<file path="src/rtl/adder_pkg.sv">
// Shared constants and golden arithmetic for the ripple-carry adder family.
// ref_add gives the full carry-inclusive result of a+b+cin at a chosen width.
package adder_pkg;

  localparam int DEFAULT_WIDTH = 4;

  // Operands are masked to 'width' bits; the result occupies bits [width:0].
  function automatic logic [64:0] ref_add(input logic [63:0] a,
                                          input logic [63:0] b,
                                          input logic        cin,
                                          input int unsigned width);
    logic [63:0] mask;
    mask = (width >= 64) ? {64{1'b1}} : ((64'd1 << width) - 64'd1);
    return {1'b0, a & mask} + {1'b0, b & mask} + {64'd0, cin};
  endfunction

endpackage

</file>
<file path="src/rtl/full_adder_cell.sv">
// One-bit full-adder cell; purely combinational link of the ripple chain.
module full_adder_cell (
  input  logic a,
  input  logic b,
  input  logic cin,
  output logic s,
  output logic cout
);

  assign s    = a ^ b ^ cin;
  assign cout = (a & b) | (a & cin) | (b & cin);

endmodule

</file>
<file path="src/rtl/full_adder.sv">
// WIDTH-bit ripple-carry adder with a single registered output stage,
// carry-out and two's-complement overflow flag.
module full_adder
  import adder_pkg::*;
#(
  parameter int WIDTH = DEFAULT_WIDTH
) (
  input  logic             clk,
  input  logic             rst,
  input  logic [WIDTH-1:0] a,
  input  logic [WIDTH-1:0] b,
  input  logic             cin,
  input  logic             in_valid,
  output logic [WIDTH-1:0] sum,
  output logic             carry,
  output logic             overflow,
  output logic             out_valid
);

  logic [WIDTH:0]   c_p0;
  logic [WIDTH-1:0] sum_p0;
  logic             ovf_p0;

  logic [WIDTH-1:0] sum_p1;
  logic             carry_p1;
  logic             ovf_p1;
  logic             vld_p1;

  // Stage p0: combinational ripple chain
  assign c_p0[0] = cin;

  for (genvar i = 0; i < WIDTH; i++) begin : g_cell
    full_adder_cell u_cell (
      .a    (a[i]),
      .b    (b[i]),
      .cin  (c_p0[i]),
      .s    (sum_p0[i]),
      .cout (c_p0[i+1])
    );
  end

  assign ovf_p0 = c_p0[WIDTH] ^ c_p0[WIDTH-1];

  // Stage p1: output register; results only load when qualified, so
  // undriven operands during idle cycles never reach the outputs.
  always_ff @(posedge clk) begin
    if (rst) begin
      sum_p1   <= '0;
      carry_p1 <= 1'b0;
      ovf_p1   <= 1'b0;
      vld_p1   <= 1'b0;
    end else begin
      vld_p1 <= in_valid;
      if (in_valid) begin
        sum_p1   <= sum_p0;
        carry_p1 <= c_p0[WIDTH];
        ovf_p1   <= ovf_p0;
      end
    end
  end

  assign sum       = sum_p1;
  assign carry     = carry_p1;
  assign overflow  = ovf_p1;
  assign out_valid = vld_p1;

endmodule

</file>
<file path="config.mk">
export PLATFORM = asap7
export DESIGN_NAME = full_adder
export DESIGN_NICKNAME = d
export VERILOG_FILES = /design/src/rtl/adder_pkg.sv /design/src/rtl/full_adder_cell.sv /design/src/rtl/full_adder.sv
export SDC_FILE = /design/constraint.sdc
export NUM_CORES = 1
export LEC_CHECK = 0
export BUFFER_PORTS_ARGS = -buffer_cell BUFx2_ASAP7_75t_R
export CAP_MARGIN = 10
export CORE_AREA = 2 2 6.1 6.3
export CORNER = BC
export CTS_CLUSTER_SIZE = 20
export DETAILED_ROUTE_END_ITERATION = 8
export DIE_AREA = 0 0 8.1 8.3
export SYNTH_ARGS = -nofsm -noshare
export SYNTH_HDL_FRONTEND = slang
export SYNTH_SLANG_ARGS = --single-unit
</file>
<file path="constraint.sdc">
# times in ps, capacitances in fF
create_clock -name clk -period 184 [get_ports clk]
set_clock_uncertainty 20 [all_clocks]
set_input_delay 9.2 -clock clk [delete_from_list [all_inputs] [get_ports clk]]
set_output_delay 9.2 -clock clk [all_outputs]
set_load 5 [all_outputs]
</file>
<file path="asap7_excerpts/config.mk">
# From asap7/config.mk (excerpt)
# A value set with ?= is a default, which the design's own settings replace.
export DONT_USE_CELLS          = *x1p*_ASAP7* *xp*_ASAP7*
export DONT_USE_CELLS          += SDF* ICG*
export IO_PLACER_H             ?= M4
export IO_PLACER_V             ?= M5
export PLACE_DENSITY ?= 0.60
export MIN_ROUTING_LAYER       ?= M2
export MIN_CLK_ROUTING_LAYER   ?= M4
export MAX_ROUTING_LAYER       ?= M7
</file>
<file path="asap7_excerpts/tech.lef">
# From asap7/lef/asap7_tech_1x_201209.lef (excerpt)
LAYER M1
  TYPE ROUTING ;
  DIRECTION VERTICAL ;
  PITCH 0.036 ;
  WIDTH 0.018 ;
END M1
LAYER M2
  TYPE ROUTING ;
  DIRECTION HORIZONTAL ;
  WIDTH 0.018 ;
  PITCH 0.045 0.036 ;
END M2
LAYER M3
  TYPE ROUTING ;
  DIRECTION VERTICAL ;
  PITCH 0.036 ;
  WIDTH 0.018 ;
END M3
LAYER M4
  TYPE ROUTING ;
  DIRECTION HORIZONTAL ;
  PITCH 0.048 ;
  WIDTH 0.024 ;
END M4
LAYER M5
  TYPE ROUTING ;
  DIRECTION VERTICAL ;
  PITCH 0.048 ;
  WIDTH 0.024 ;
END M5
LAYER M6
  TYPE ROUTING ;
  DIRECTION HORIZONTAL ;
  PITCH 0.064 ;
  WIDTH 0.032 ;
END M6
LAYER M7
  TYPE ROUTING ;
  DIRECTION VERTICAL ;
  PITCH 0.064 ;
  WIDTH 0.032 ;
  TYPE ROUTING ;
  DIRECTION VERTICAL ;
END M7
# From asap7/lef/asap7sc7p5t_28_R_1x_220121a.lef (excerpt)
SITE asap7sc7p5t
  CLASS CORE ;
  SIZE 0.054 BY 0.270 ;
END asap7sc7p5t
</file>
<file path="asap7_excerpts/setRC.tcl">
# From asap7/setRC.tcl (excerpt)
# Resistance in kohm and capacitance in fF, per um of wire. Final timing uses extracted values instead.
set_layer_rc -layer M2 -resistance 4.62311E-02 -capacitance 1.84542E-01
set_layer_rc -layer M3 -resistance 3.63251E-02 -capacitance 1.53955E-01
set_layer_rc -layer M4 -resistance 2.03083E-02 -capacitance 1.89434E-01
set_layer_rc -layer M5 -resistance 1.93005E-02 -capacitance 1.71593E-01
set_layer_rc -layer M6 -resistance 1.18619E-02 -capacitance 1.76146E-01
set_layer_rc -layer M7 -resistance 1.25311E-02 -capacitance 1.47030E-01
set_wire_rc -signal -resistance 3.23151E-02 -capacitance 1.73323E-01
set_wire_rc -clock -resistance 5.13971E-02 -capacitance 1.44549E-01
</file>
<file path="asap7_excerpts/cells.lib">
/* Parts of the Liberty data used for synthesis and timing (excerpt, values as in the source).
   Cells: for some kinds of gate, the type with the most instances after synthesis of run 1. It also
   covers part of the worst setup path after layout of run 1. Some of that path's arcs have their
   delay table, with only the index points near the path's slews and loads. Of an arc's conditions,
   only those that set its delay on the path are kept. All files have the units and conditions of
   the first. Everything else is left out. */
/* asap7/lib/NLDM/asap7sc7p5t_INVBUF_RVT_FF_nldm_220122.lib.gz */
library (asap7sc7p5t_INVBUF_RVT_FF_nldm_211120) {
  delay_model : table_lookup;
  capacitive_load_unit (1,ff);
  leakage_power_unit : "1pW";
  time_unit : "1ps";
  voltage_unit : "1V";
  input_threshold_pct_fall : 50;
  input_threshold_pct_rise : 50;
  nom_temperature : 0;
  nom_voltage : 0.77;
  output_threshold_pct_fall : 50;
  output_threshold_pct_rise : 50;
  slew_lower_threshold_pct_fall : 10;
  slew_lower_threshold_pct_rise : 10;
  slew_upper_threshold_pct_fall : 90;
  slew_upper_threshold_pct_rise : 90;
  operating_conditions (PVT_0P77V_0C) {
    process : 1;
    temperature : 0;
    voltage : 0.77;
  }
  lu_table_template (delay_template_7x7_x1) {
    variable_1 : input_net_transition;
    variable_2 : total_output_net_capacitance;
  }
  cell (BUFx12f_ASAP7_75t_R) {
    area : 0.26244;
    pin (Y) {
      direction : output;
      function : "A";
      timing () {
        related_pin : "A";
        timing_sense : positive_unate;
        timing_type : combinational;
        cell_fall (delay_template_7x7_x1) {
          index_1 ("5, 10");
          index_2 ("5.76, 11.52");
          values ( \
            "12.252, 13.9989", \
            "13.8548, 15.603" \
          );
        }
      }
    }
    pin (A) {
      direction : input;
      capacitance : 2.60175;
      rise_capacitance : 2.60175;
      fall_capacitance : 2.59691;
    }
  }
  cell (INVx1_ASAP7_75t_R) {
    area : 0.04374;
    leakage_power () {
      value : 32.6162;
    }
    pin (Y) {
      direction : output;
      function : "!A";
      timing () {
        related_pin : "A";
        timing_sense : negative_unate;
        timing_type : combinational;
        cell_fall (delay_template_7x7_x1) {
          index_1 ("10, 20, 40");
          index_2 ("0.72, 1.44, 2.88");
          values ( \
            "5.91043, 7.93671, 11.3697", \
            "7.4414, 10.1602, 14.3589", \
            "9.35102, 13.0167, 18.6943" \
          );
        }
      }
    }
    pin (A) {
      direction : input;
      capacitance : 0.683716;
      rise_capacitance : 0.683678;
      fall_capacitance : 0.683716;
    }
  }
  cell (INVx2_ASAP7_75t_R) {
    area : 0.05832;
    pin (Y) {
      direction : output;
      function : "!A";
      timing () {
        related_pin : "A";
        timing_sense : negative_unate;
        timing_type : combinational;
        cell_fall (delay_template_7x7_x1) {
          index_1 ("20, 40, 80");
          index_2 ("1.44, 2.88, 5.76");
          values ( \
            "7.02784, 9.84565, 14.151", \
            "8.81972, 12.6278, 18.3764", \
            "10.8972, 15.9492, 23.5895" \
          );
        }
      }
    }
    pin (A) {
      direction : input;
      capacitance : 1.32045;
      rise_capacitance : 1.31949;
      fall_capacitance : 1.32045;
    }
  }
}
/* asap7/lib/NLDM/asap7sc7p5t_OA_RVT_FF_nldm_211120.lib.gz */
library (asap7sc7p5t_OA_RVT_FF_nldm_211120) {
  lu_table_template (delay_template_7x7_x1) {
    variable_1 : input_net_transition;
    variable_2 : total_output_net_capacitance;
  }
  cell (OA211x2_ASAP7_75t_R) {
    area : 0.11664;
    leakage_power () {
      value : 109.87;
    }
    pin (Y) {
      direction : output;
      function : "(A1 * B * C) + (A2 * B * C)";
      timing () {
        related_pin : "C";
        timing_sense : positive_unate;
        timing_type : combinational;
        when : "(A1 * !A2 * B)";
        cell_rise (delay_template_7x7_x1) {
          index_1 ("10, 20");
          index_2 ("1.44, 2.88");
          values ( \
            "20.9652, 23.8461", \
            "22.3236, 25.1895" \
          );
        }
      }
    }
    pin (A1) {
      direction : input;
      capacitance : 0.541166;
      rise_capacitance : 0.536639;
      fall_capacitance : 0.541166;
    }
    pin (A2) {
      direction : input;
      capacitance : 0.570419;
      rise_capacitance : 0.570067;
      fall_capacitance : 0.570419;
    }
    pin (B) {
      direction : input;
      capacitance : 0.437017;
      rise_capacitance : 0.437017;
      fall_capacitance : 0.430291;
    }
    pin (C) {
      direction : input;
      capacitance : 0.447261;
      rise_capacitance : 0.447261;
      fall_capacitance : 0.439142;
    }
  }
}
/* asap7/lib/NLDM/asap7sc7p5t_SIMPLE_RVT_FF_nldm_211120.lib.gz */
library (asap7sc7p5t_SIMPLE_RVT_FF_nldm_250407) {
  lu_table_template (delay_template_7x7) {
    variable_1 : input_net_transition;
    variable_2 : total_output_net_capacitance;
  }
  cell (FAx1_ASAP7_75t_R) {
    area : 0.20412;
    pin (CON) {
      direction : output;
      function : "(!A * !B) + (!A * !CI) + (!B * !CI)";
      timing () {
        related_pin : "B";
        timing_sense : negative_unate;
        timing_type : combinational;
        when : "(!A * CI)";
        cell_rise (delay_template_7x7) {
          index_1 ("5, 10");
          index_2 ("0.72, 1.44, 2.88");
          values ( \
            "14.9759, 18.8182, 26.2972", \
            "16.3148, 20.2073, 27.7432" \
          );
        }
      }
    }
    pin (SN) {
      direction : output;
      function : "(A * B * !CI) + (A * !B * CI) + (!A * B * CI) + (!A * !B * !CI)";
      timing () {
        related_pin : "CI";
        timing_sense : positive_unate;
        timing_type : combinational;
        when : "(!A * B)";
        cell_fall (delay_template_7x7) {
          index_1 ("10, 20");
          index_2 ("0.72, 1.44, 2.88");
          values ( \
            "27.638, 36.8233, 54.9027", \
            "30.5261, 39.8049, 57.9584" \
          );
        }
      }
    }
    pin (A) {
      direction : input;
      capacitance : 2.04328;
      rise_capacitance : 2.04328;
      fall_capacitance : 2.0414;
    }
    pin (B) {
      direction : input;
      capacitance : 2.24198;
      rise_capacitance : 2.23871;
      fall_capacitance : 2.24198;
    }
    pin (CI) {
      direction : input;
      capacitance : 1.65129;
      rise_capacitance : 1.64904;
      fall_capacitance : 1.65129;
    }
  }
  cell (NAND2x1_ASAP7_75t_R) {
    area : 0.08748;
    pin (Y) {
      direction : output;
      function : "(!A) + (!B)";
      timing () {
        related_pin : "B";
        timing_sense : negative_unate;
        timing_type : combinational;
        cell_rise (delay_template_7x7) {
          index_1 ("20, 40, 80");
          index_2 ("0.72, 1.44, 2.88");
          values ( \
            "10.0462, 12.84, 17.2648", \
            "13.3297, 16.99, 22.7989", \
            "18.2496, 23.0692, 30.6842" \
          );
        }
      }
    }
    pin (A) {
      direction : input;
      capacitance : 1.07898;
      rise_capacitance : 1.07898;
      fall_capacitance : 1.04531;
    }
    pin (B) {
      direction : input;
      capacitance : 1.08055;
      rise_capacitance : 1.07894;
      fall_capacitance : 1.08055;
    }
  }
}
/* asap7/lib/NLDM/asap7sc7p5t_SEQ_RVT_FF_nldm_220123.lib */
library (asap7sc7p5t_SEQ_RVT_FF_nldm_220123) {
  cell (DFFHQNx1_ASAP7_75t_R) {
    area : 0.2916;
    leakage_power () {
      value : 150.698;
    }
    pin (QN) {
      direction : output;
      function : "IQN";
    }
    pin (CLK) {
      direction : input;
      capacitance : 0.52201;
      rise_capacitance : 0.517449;
      fall_capacitance : 0.52201;
    }
    pin (D) {
      direction : input;
      capacitance : 0.62135;
      rise_capacitance : 0.62135;
      fall_capacitance : 0.619256;
    }
    ff (IQN,IQNN) {
      clocked_on : "CLK";
      next_state : "!D";
    }
  }
}
</file>
* Word-level counts from Yosys, hierarchy flattened
Cells that the tools add are included.
** Operators by class
- Bitwise logic cells :: 29
** Operators by type and width (number)
- $and 1x1->1 :: 12
- $xor 1x1->1 :: 9
- $or 1x1->1 :: 8
** Storage, ports and cells
- Register bits :: 7
- Bits of input ports :: 12
- Word-level logic and storage cells :: 33

* Logic depth before layout (Yosys ltp)
Gate-level depths: netlist of run 1.
- Depth after elaboration :: 13
- Depth in mapped cells :: 9

* Cells and area by module
From an unflattened synthesis of run 1, not the netlist that was laid out.
** Unflattened totals
- Cell total of the unflattened synthesis :: 43
- Area, all modules :: 5.482 um2
** Modules (own cells, without submodules)
- full_adder :: times used 1, cells each 31, area each 4.082 um2, sequential area each 2.041 um2
- full_adder_cell :: times used 4, cells each 3, area each 0.350 um2, sequential area each 0.000 um2

* Least setup slack after synthesis of run 1
Ideal clock, no wire load.
- Path type :: input-to-reg
- From :: input port b[0]
- To :: register sum_p1[3] (netlist: sum[3])
- Setup time :: 15.2 ps
- Data arrival time :: 156.7 ps
- Data required time :: 148.8 ps
- Setup slack :: -7.9 ps
- Stages on the path :: 9
- Path buffers :: 0
- Cells stage by stage :: FAx1 > INVx1 > FAx1 > INVx1 > FAx1 > INVx2 > FAx1 > NAND2x1 > OA211x2
** On the way
- Word-level cells in the longest chain between the ends :: 10
- Elaborated cells on any way between the ends :: 13
** RTL lines
- from (decl) :: RTL line full_adder.sv:11 : input logic [WIDTH-1:0] b,
- $and 1x1->1 :: RTL line full_adder_cell.sv:11 : assign cout = (a & b) | (a & cin) | (b & cin);
- $or 1x1->1 :: RTL line full_adder_cell.sv:11
- $or 1x1->1 * :: RTL line full_adder_cell.sv:11
- $and 1x1->1 :: RTL line full_adder_cell.sv:11
- $or 1x1->1 :: RTL line full_adder_cell.sv:11
- $or 1x1->1 * :: RTL line full_adder_cell.sv:11
- $and 1x1->1 :: RTL line full_adder_cell.sv:11
- $or 1x1->1 :: RTL line full_adder_cell.sv:11
- $or 1x1->1 * :: RTL line full_adder_cell.sv:11
- $xor 1x1->1 * :: RTL line full_adder_cell.sv:10 : assign s = a ^ b ^ cin;
- to (signal assigned) :: RTL line full_adder.sv:55 : sum_p1 <= sum_p0;
- to (decl) :: RTL line full_adder.sv:24 : logic [WIDTH-1:0] sum_p1;
Mark *: on every way between the ends. The rest lies on a longest branch, timed or not.
A chain may end at the register's enable or synchronous reset.

* Final worst setup path of run 1
Same ends and word-level chain as after synthesis.

* Cells and area after synthesis of run 1, for the excerpt's cell types
** Cells by type
- INVx1 :: number 11, area 0.481 um2
- DFFHQNx1 :: number 7, area 2.041 um2
- OA211x2 :: number 6, area 0.700 um2
- NAND2x1 :: number 5, area 0.437 um2
- FAx1 :: number 4, area 0.816 um2
- INVx2 :: number 1, area 0.058 um2
- other types (4) :: number 5, area 0.496 um2
- all cells :: number 39, area 5.030 um2

* Worst setup path after layout of run 1, arc by arc
Loads are pin plus wire capacitance. Wire resistance can move a delay away from a plain table lookup.
** Start of the path
- Path type :: input-to-reg
- Arrival at the input port :: 9.2 ps
** Arcs
- BUFx12f :: arc A -> Y, transitions fall -> fall, wire delay to the input 0.2 ps, input slew 0.7 ps, load capacitance 2.29 fF, arc delay 9.8 ps
- FAx1 :: arc B -> CON, transitions fall -> rise, wire delay to the input 0.1 ps, input slew 4.7 ps, load capacitance 0.82 fF, arc delay 15.4 ps
- INVx1 :: arc A -> Y, transitions rise -> fall, wire delay to the input 0.1 ps, input slew 25.4 ps, load capacitance 1.74 fF, arc delay 11.8 ps
- FAx1 :: arc CI -> CON, transitions fall -> rise, wire delay to the input 0.1 ps, input slew 14.9 ps, load capacitance 0.71 fF, arc delay 16.3 ps
- INVx1 :: arc A -> Y, transitions rise -> fall, wire delay to the input 0.0 ps, input slew 25.7 ps, load capacitance 1.70 fF, arc delay 11.8 ps
- FAx1 :: arc CI -> CON, transitions fall -> rise, wire delay to the input 0.0 ps, input slew 14.6 ps, load capacitance 2.20 fF, arc delay 24.2 ps
- INVx2 :: arc A -> Y, transitions rise -> fall, wire delay to the input 0.2 ps, input slew 40.0 ps, load capacitance 2.30 fF, arc delay 11.0 ps
- FAx1 :: arc CI -> SN, transitions fall -> fall, wire delay to the input 0.1 ps, input slew 14.3 ps, load capacitance 1.19 fF, arc delay 34.8 ps
- NAND2x1 :: arc B -> Y, transitions fall -> rise, wire delay to the input 0.1 ps, input slew 27.9 ps, load capacitance 0.50 fF, arc delay 10.4 ps
- OA211x2 :: arc C -> Y, transitions rise -> rise, wire delay to the input 0.0 ps, input slew 14.0 ps, load capacitance 0.80 fF, arc delay 20.2 ps
** At the end point
- Data arrival time :: 176.2 ps
- Data required time :: 183.1 ps
- Setup slack :: 6.9 ps

==> flow_metrics.py, run 1 <==
metrics = {
    "outcome": {
        "status": "complete, no violations",
    },
    "route": {
        "drt_wl_total_um": 107,
        "antenna_left": 0,
        "routed-via-count": 377,
        "vias_per_cell": 4.05,
        "wl_per_cell_um": 1.15,
        "m2_length_um": 33,
        "wl_m3_um": 43,
        "first_pass_iters": 2,
        "route.detailed.drc": 0,
        "drt_iter0_drc": 22,
        "m4_length_um": 7,
    },
    "timing": {
        "setup_ws_ps": 6.87,
        "final-setup-viol-count": 0,
        "grt_setup_unrepaired": "true",
        "hold_viol_final": 0,
        "relSlewSlack_pct": 87.5,
        "finalCriticalPeriod_ps": 177,
        "tightest_slew_ps": 40.0,
        "fin_crit_sh_pct": 96.3,
        "tns_ps": 0,
        "drv_slew": 0,
        "max_clock_freq_ghz": 5.65,
    },
    "global_routing": {
        "grt_max_degree": 14,
        "grt_pass1_wl_um": 184,
        "overflow": 0,
        "grt_pass1_vias": 422,
        "grtUsageTotal_pct": 2.15,
    },
    "final_layout": {
        "syn_to_final_growth_pct": 57.4,
        "final_cell_count_no_fill": 93,
        "drive_above_1_share_pct": 54.0,
        "antennaDiodeCount": 0,
        "nNetsFinal": 80,
        "fin_util_pct": 48.9,
    },
    "critical_path": {
        "crit_chain": "BUFx12f > FAx1 > INVx1 > FAx1 > INVx1 > FAx1 > INVx2 > FAx1 > NAND2x1 > OA211x2",
        "crit_fanout": 2,
        "required_ps": 183,
        "startpoint_type": "input pin",
        "cp_num_buf_inv": 4,
        "slowest_stage": "FAx1",
        "arrival_ps": 176,
        "crit_family": "adder cells",
        "path_common_cell": "FAx1",
        "endpoint_kind": "flop",
        "criticalPathCategory": "input pin to flop",
        "cpPeakStageDelay_ps": 35,
    },
    "logic_synthesis": {
        "synthFlopType": "DFFHQNx1",
        "synth_area_leader_cell": "DFFHQNx1",
        "ys_async_sr_fraction_pct": 0,
        "syn_nets": 55,
        "synth_seq_cells": 7,
        "ys_seq_area_share_pct": 40.6,
        "syn-instance-count": 39,
        "synth_area_um2": 5.03,
        "synth.distinct_cells": 10,
        "synth_common_cells": "11 x INVx1, 7 x DFFHQNx1, 6 x OA211x2",
        "syn_avg_cell_area_um2": 0.129,
        "synth_most_common_cell": "INVx1",
        "ys_warn_count": 1,
        "synthTopCellsByArea": "DFFHQNx1 41%, FAx1 16%, OA211x2 14%",
        "synth_top_area_share_pct": 40.6,
    },
    "clock_tree": {
        "cts-htree-levels": 1,
        "cts_root_buf": "BUFx2",
        "cts_sinks": 7,
        "cts_inserted_buffers": 3,
        "insertion_delay_ps": 27,
        "cts_tree": "done",
        "ctsLongestPathBuffers": 2,
        "path_clk_slew_ps": 11,
    },
    "place": {
        "place.gp.congestion": 0.465,
        "port-buffer-count": 18,
        "placed_cells": 86,
        "dp_hpwl_um": 94.8,
        "dp_slack_ps": -32.8,
    },
    "pwr": {
        "clock_power_share_pct": 30.2,
        "p_switching_mw": 0.0485,
        "power_frac_seq_pct": 39.3,
        "cellPowerDensity_nw_per_um2": 20700,
        "vdd_drop_max_v": 0.00459,
        "sw_frac_of_total_pct": 29.6,
        "combPwrFrac_pct": 30.5,
        "internal_power_mw": 0.116,
        "p_leak_nw": 4.42,
    },
    "floorplanning": {
        "fp.dieH_um": 8.30,
        "ios": 19,
        "die_w_um": 8.10,
        "rows": 15,
        "coreArea_um2": 16.2,
        "dieArea_um2": 67.2,
        "initial_core_util_pct": 31.1,
    },
    "run": {
        "maxCapViolCount": 0,
    },
    "min_path": {
        "holdCritPathClass": "input pin to flop",
    },
}
area by class of cell:
type,count,area (um^2)
Inverter,12,0.539
Clock buffer,4,0.292
Multi-Input combinational cell,19,2.36
Timing Repair Buffer,21,1.81
Fill cell,106,8.27
Sequential cell,7,2.04
Tap cell,30,0.875
per-layer routing:
layer | share of wire, % | global-route usage [%]
M5 | 21 | 2.68
M4 | 6.5 | 0.720
M3 | 40 | 3.62
M2 | 31 | 3.79
M7 | 0 | 0
M6 | 0 | 0
layout by cell type, fill, tap and decap left out:
master,Yosys,final
NOR2x1,1,1
OA211x2,6,6
AND2x2,2,2
INVx1,11,11
BUFx6f,0,1
DFFHQNx1,7,7
NAND2x1,5,5
FAx1,4,4
INVx2,1,1
BUFx12f,0,1
BUFx2,0,22
BUFx3,1,1
AO221x1,1,1
what timing repair did:
item	in CTS	in global routing
hold endpoints to repair	7	0
hold buffers	3	0
gates resized for setup	0	8
endpoints found under the setup margin	0	1
setup buffers	0	0
final timing paths:
path | to | from | slack [ps] | cells after the start
hold reg to reg | sum[3] | sum[3] | 31 | 2
hold / removal | sum[0] | a[0] | 4 | 4
setup reg to reg | sum[1] | sum[1] | 95 | 2
setup / recovery | sum[3] | b[0] | 7 | 10
worst min-delay path: cells and delay by family:
family	cells	cell delay (ps)
compound gates	1	25
fa+ha+maj	1	12
buf+inv	1	9
simple gates	1	6
cell families (layout without fill, tap and decap cells):
family                   Yosys count  after routing  share of synthesized area (%)
buffers and inverters             13             37                           12.5
AND/OR/NAND/NOR                    8              8                           13.9
AO/OA/AOI/OAI                      7              7                           16.8
flip-flops                         7              7                           40.6
adder cells (fa/ha/maj)            4              4                           16.2
flip-flops by register name, summed over array words and instances (netlist names):
signal     cells
overflow       1
carry          1
out_valid      1
sum            4
per-stage QoR:
| stage | hold slack [ps] | instance area, um^2 | power (mW) |
|---|---|---|---|
| after floorplan | 2.71 | 5.03 | 0.0978 |
| after global placement | 18.3 | 7.13 | 0.113 |
| after detailed placement | 18.4 | 7.13 | 0.113 |
| after CTS | 5.70 | 7.64 | 0.163 |
| after global routing | 4.38 | 7.92 | 0.170 |
| final | 3.56 | 7.92 | 0.164 |
power by group through the flow:
stage / sequential (mW) / combinational, mW / clock, mW
finish: 0.0645 / 0.0501 / 0.0496
global route: 0.0646 / 0.0529 / 0.0524
floorplan: 0.0659 / 0.0319 / 0
detailed placement: 0.0661 / 0.0470 / 0
CTS: 0.0645 / 0.0485 / 0.0502
global placement: 0.0660 / 0.0468 / 0
No activity file was read; power rests on OpenSTA's default activity.
==> run 2, diff against run 1 <==
==> constraint.sdc (replaced) <==
# times in ps, capacitances in fF
create_clock -name clk -period 184 [get_ports clk]
set_clock_uncertainty 20 [all_clocks]
set_input_delay 27.6 -clock clk [delete_from_list [all_inputs] [get_ports clk]]
set_output_delay 27.6 -clock clk [all_outputs]
set_load 5 [all_outputs]
==> flow_metrics.py, run 2 (synthesis gave the netlist of run 1 again) <==
metrics = {
    "outcome": {
        "status": "complete, but fails checks",
        "failed_checks": "setup timing",
    },
    "clock_tree": {
        "insertion_delay_ps": 28,
        "cts_hold_buf": 0,
        "cts_root_buf": "BUFx2",
        "cts-htree-levels": 1,
        "path_clk_slew_ps": 11,
        "cts_inserted_buffers": 3,
        "cts_sinks": 7,
        "ctsLongestPathBuffers": 2,
        "cts_tree": "done",
    },
    "route": {
        "route.detailed.drc": 0,
        "drt_wl_total_um": 102,
        "wl_per_cell_um": 1.13,
        "first_pass_iters": 2,
        "antenna_left": 0,
        "drt_iter0_drc": 11,
        "vias_per_cell": 4.11,
        "routed-via-count": 370,
    },
    "final_layout": {
        "seqCellArea_um2": 2.04,
        "layout_common_cells": "18 x BUFx2, 11 x INVx1, 7 x DFFHQNx1",
        "antennaDiodeCount": 0,
        "fin_util_pct": 48.6,
        "n_fill_cell": 97,
        "drive_above_1_share_pct": 51.7,
        "nNetsFinal": 77,
        "final_common_cell": "BUFx2",
        "multi_input_area_um2": 2.36,
        "syn_to_final_growth_pct": 56.2,
        "largest_register_ffs": 4,
    },
    "critical_path": {
        "reg2reg_slack_ps": 94,
        "crit_chain": "BUFx12f > FAx1 > INVx1 > FAx1 > INVx1 > FAx1 > INVx2 > FAx1 > NAND2x1 > OA211x2",
        "required_ps": 184,
        "crit_family": "adder cells",
        "criticalPathCategory": "input pin to flop",
        "path_common_cell": "FAx1",
        "slowest_stage": "FAx1",
        "crit_fanout": 2,
        "cpPeakStageDelay_ps": 34,
        "endpoint_kind": "flop",
        "arrival_ps": 191,
        "startpoint_type": "input pin",
        "cp_num_buf_inv": 4,
    },
    "place": {
        "dp_hpwl_um": 90.6,
        "place.gp.congestion": 0.466,
        "dp_slack_ps": -48.8,
        "port-buffer-count": 18,
    },
    "floorplanning": {
        "ios": 19,
        "initial_core_util_pct": 31.1,
        "dieArea_um2": 67.2,
        "coreArea_um2": 16.2,
        "die_w_um": 8.10,
        "fp.dieH_um": 8.30,
        "rows": 15,
    },
    "timing": {
        "max_clock_freq_ghz": 5.23,
        "fin_crit_sh_pct": 104,
        "relSlewSlack_pct": 88.0,
        "tightest_slew_ps": 38.4,
        "hold_viol_final": 0,
        "drv_slew": 0,
        "final-setup-viol-count": 1,
        "setup_ws_ps": -7.16,
        "finalCriticalPeriod_ps": 191,
        "grt_setup_unrepaired": "true",
    },
    "global_routing": {
        "grt_max_degree": 14,
        "overflow": 0,
        "grt_pass1_wl_um": 166,
        "grt_pass1_vias": 391,
        "grtUsageTotal_pct": 2.02,
    },
    "pwr": {
        "sw_frac_of_total_pct": 25.9,
        "clock_power_share_pct": 41.8,
        "p_switching_mw": 0.0502,
        "cellPowerDensity_nw_per_um2": 24700,
        "power_frac_seq_pct": 33.2,
        "vdd_drop_max_v": 0.00542,
        "p_leak_nw": 4.48,
        "internal_power_mw": 0.144,
        "combPwrFrac_pct": 25.0,
    },
    "run": {
        "maxCapViolCount": 0,
    },
    "min_path": {
        "holdCritPathClass": "input pin to flop",
    },
}
==> run 2: cell count changes in the layout (fill, tap and decap cells not counted), sizes merged <==
| cell | before | now |
|---|---|---|
| BUF | 25 | 22 |
==> run 2: final timing paths <==
check,startpoint,depth (start not counted),endpoint
max,b[0],10,sum[3]
max reg2reg,overflow,2,overflow
min reg2reg,sum[1],2,sum[1]
min,rst,3,out_valid
==> run 2: final cells by class <==
| cell class | instances | share of cell area [%] |
|---|---|---|
| Clock buffer | 4 | 5.75 |
| Inverter | 12 | 6.86 |
| Multi-Input combinational cell | 19 | 30.1 |
| Sequential cell | 7 | 26.0 |
| Tap cell | 30 | 11.1 |
| Timing Repair Buffer | 18 | 20.2 |
==> run 2: worst reg2reg max path: cells and delay by family (launching register included) <==
kind                   cells  stage delay [ps]
DFF                        1               35
AOI/OAI and AO/OA          1               19
buffers and inverters      1               10
==> run 2: power groups by stage <==
stage	sequential [mW]	combinational [mW]	clock [mW]
6_report	0.0644	0.0486	0.0812
5_1_grt	0.0645	0.0510	0.0843
3_3_place_gp	0.0660	0.0468	0
2_1_floorplan	0.0659	0.0320	0
4_1_cts	0.0645	0.0484	0.0815
3_5_place_dp	0.0660	0.0470	0
==> run 2: per-layer routing <==
metal / vias to the layer above / share of wire (%) / GRT usage (%) / wire length (um)
M1: 152 / - / - / -
M2: 182 / 31 / 3.27 / 32
M3: 23 / 37 / 2.97 / 38
M4: 13 / 12 / 1.08 / 12
M5: 0 / 18 / 2.99 / 18
M6: 0 / 0 / 0 / 0
M7: - / 0 / 0 / 0
==> run 2: metrics by stage <==
step	total power [mW]	std cells	TNS (ps)	hold WS, ps	area (um^2)
2_1_floorplan	0.0979	39	-44.8	21.2	5.03
3_3_place_gp	0.113	86	-129	31.1	7.13
3_5_place_dp	0.113	86	-129	31.5	7.13
4_1_cts	0.194	90	-8.94	7.68	7.74
5_1_grt	0.200	90	-13.7	8.92	7.86
6_report	0.194	90	-7.16	7.84	7.86
==> run 2: what timing repair did <==
action                                  CTS  global route
setup buffers                             0             0
endpoints found under the setup margin    1             1
resized for setup                         7             1
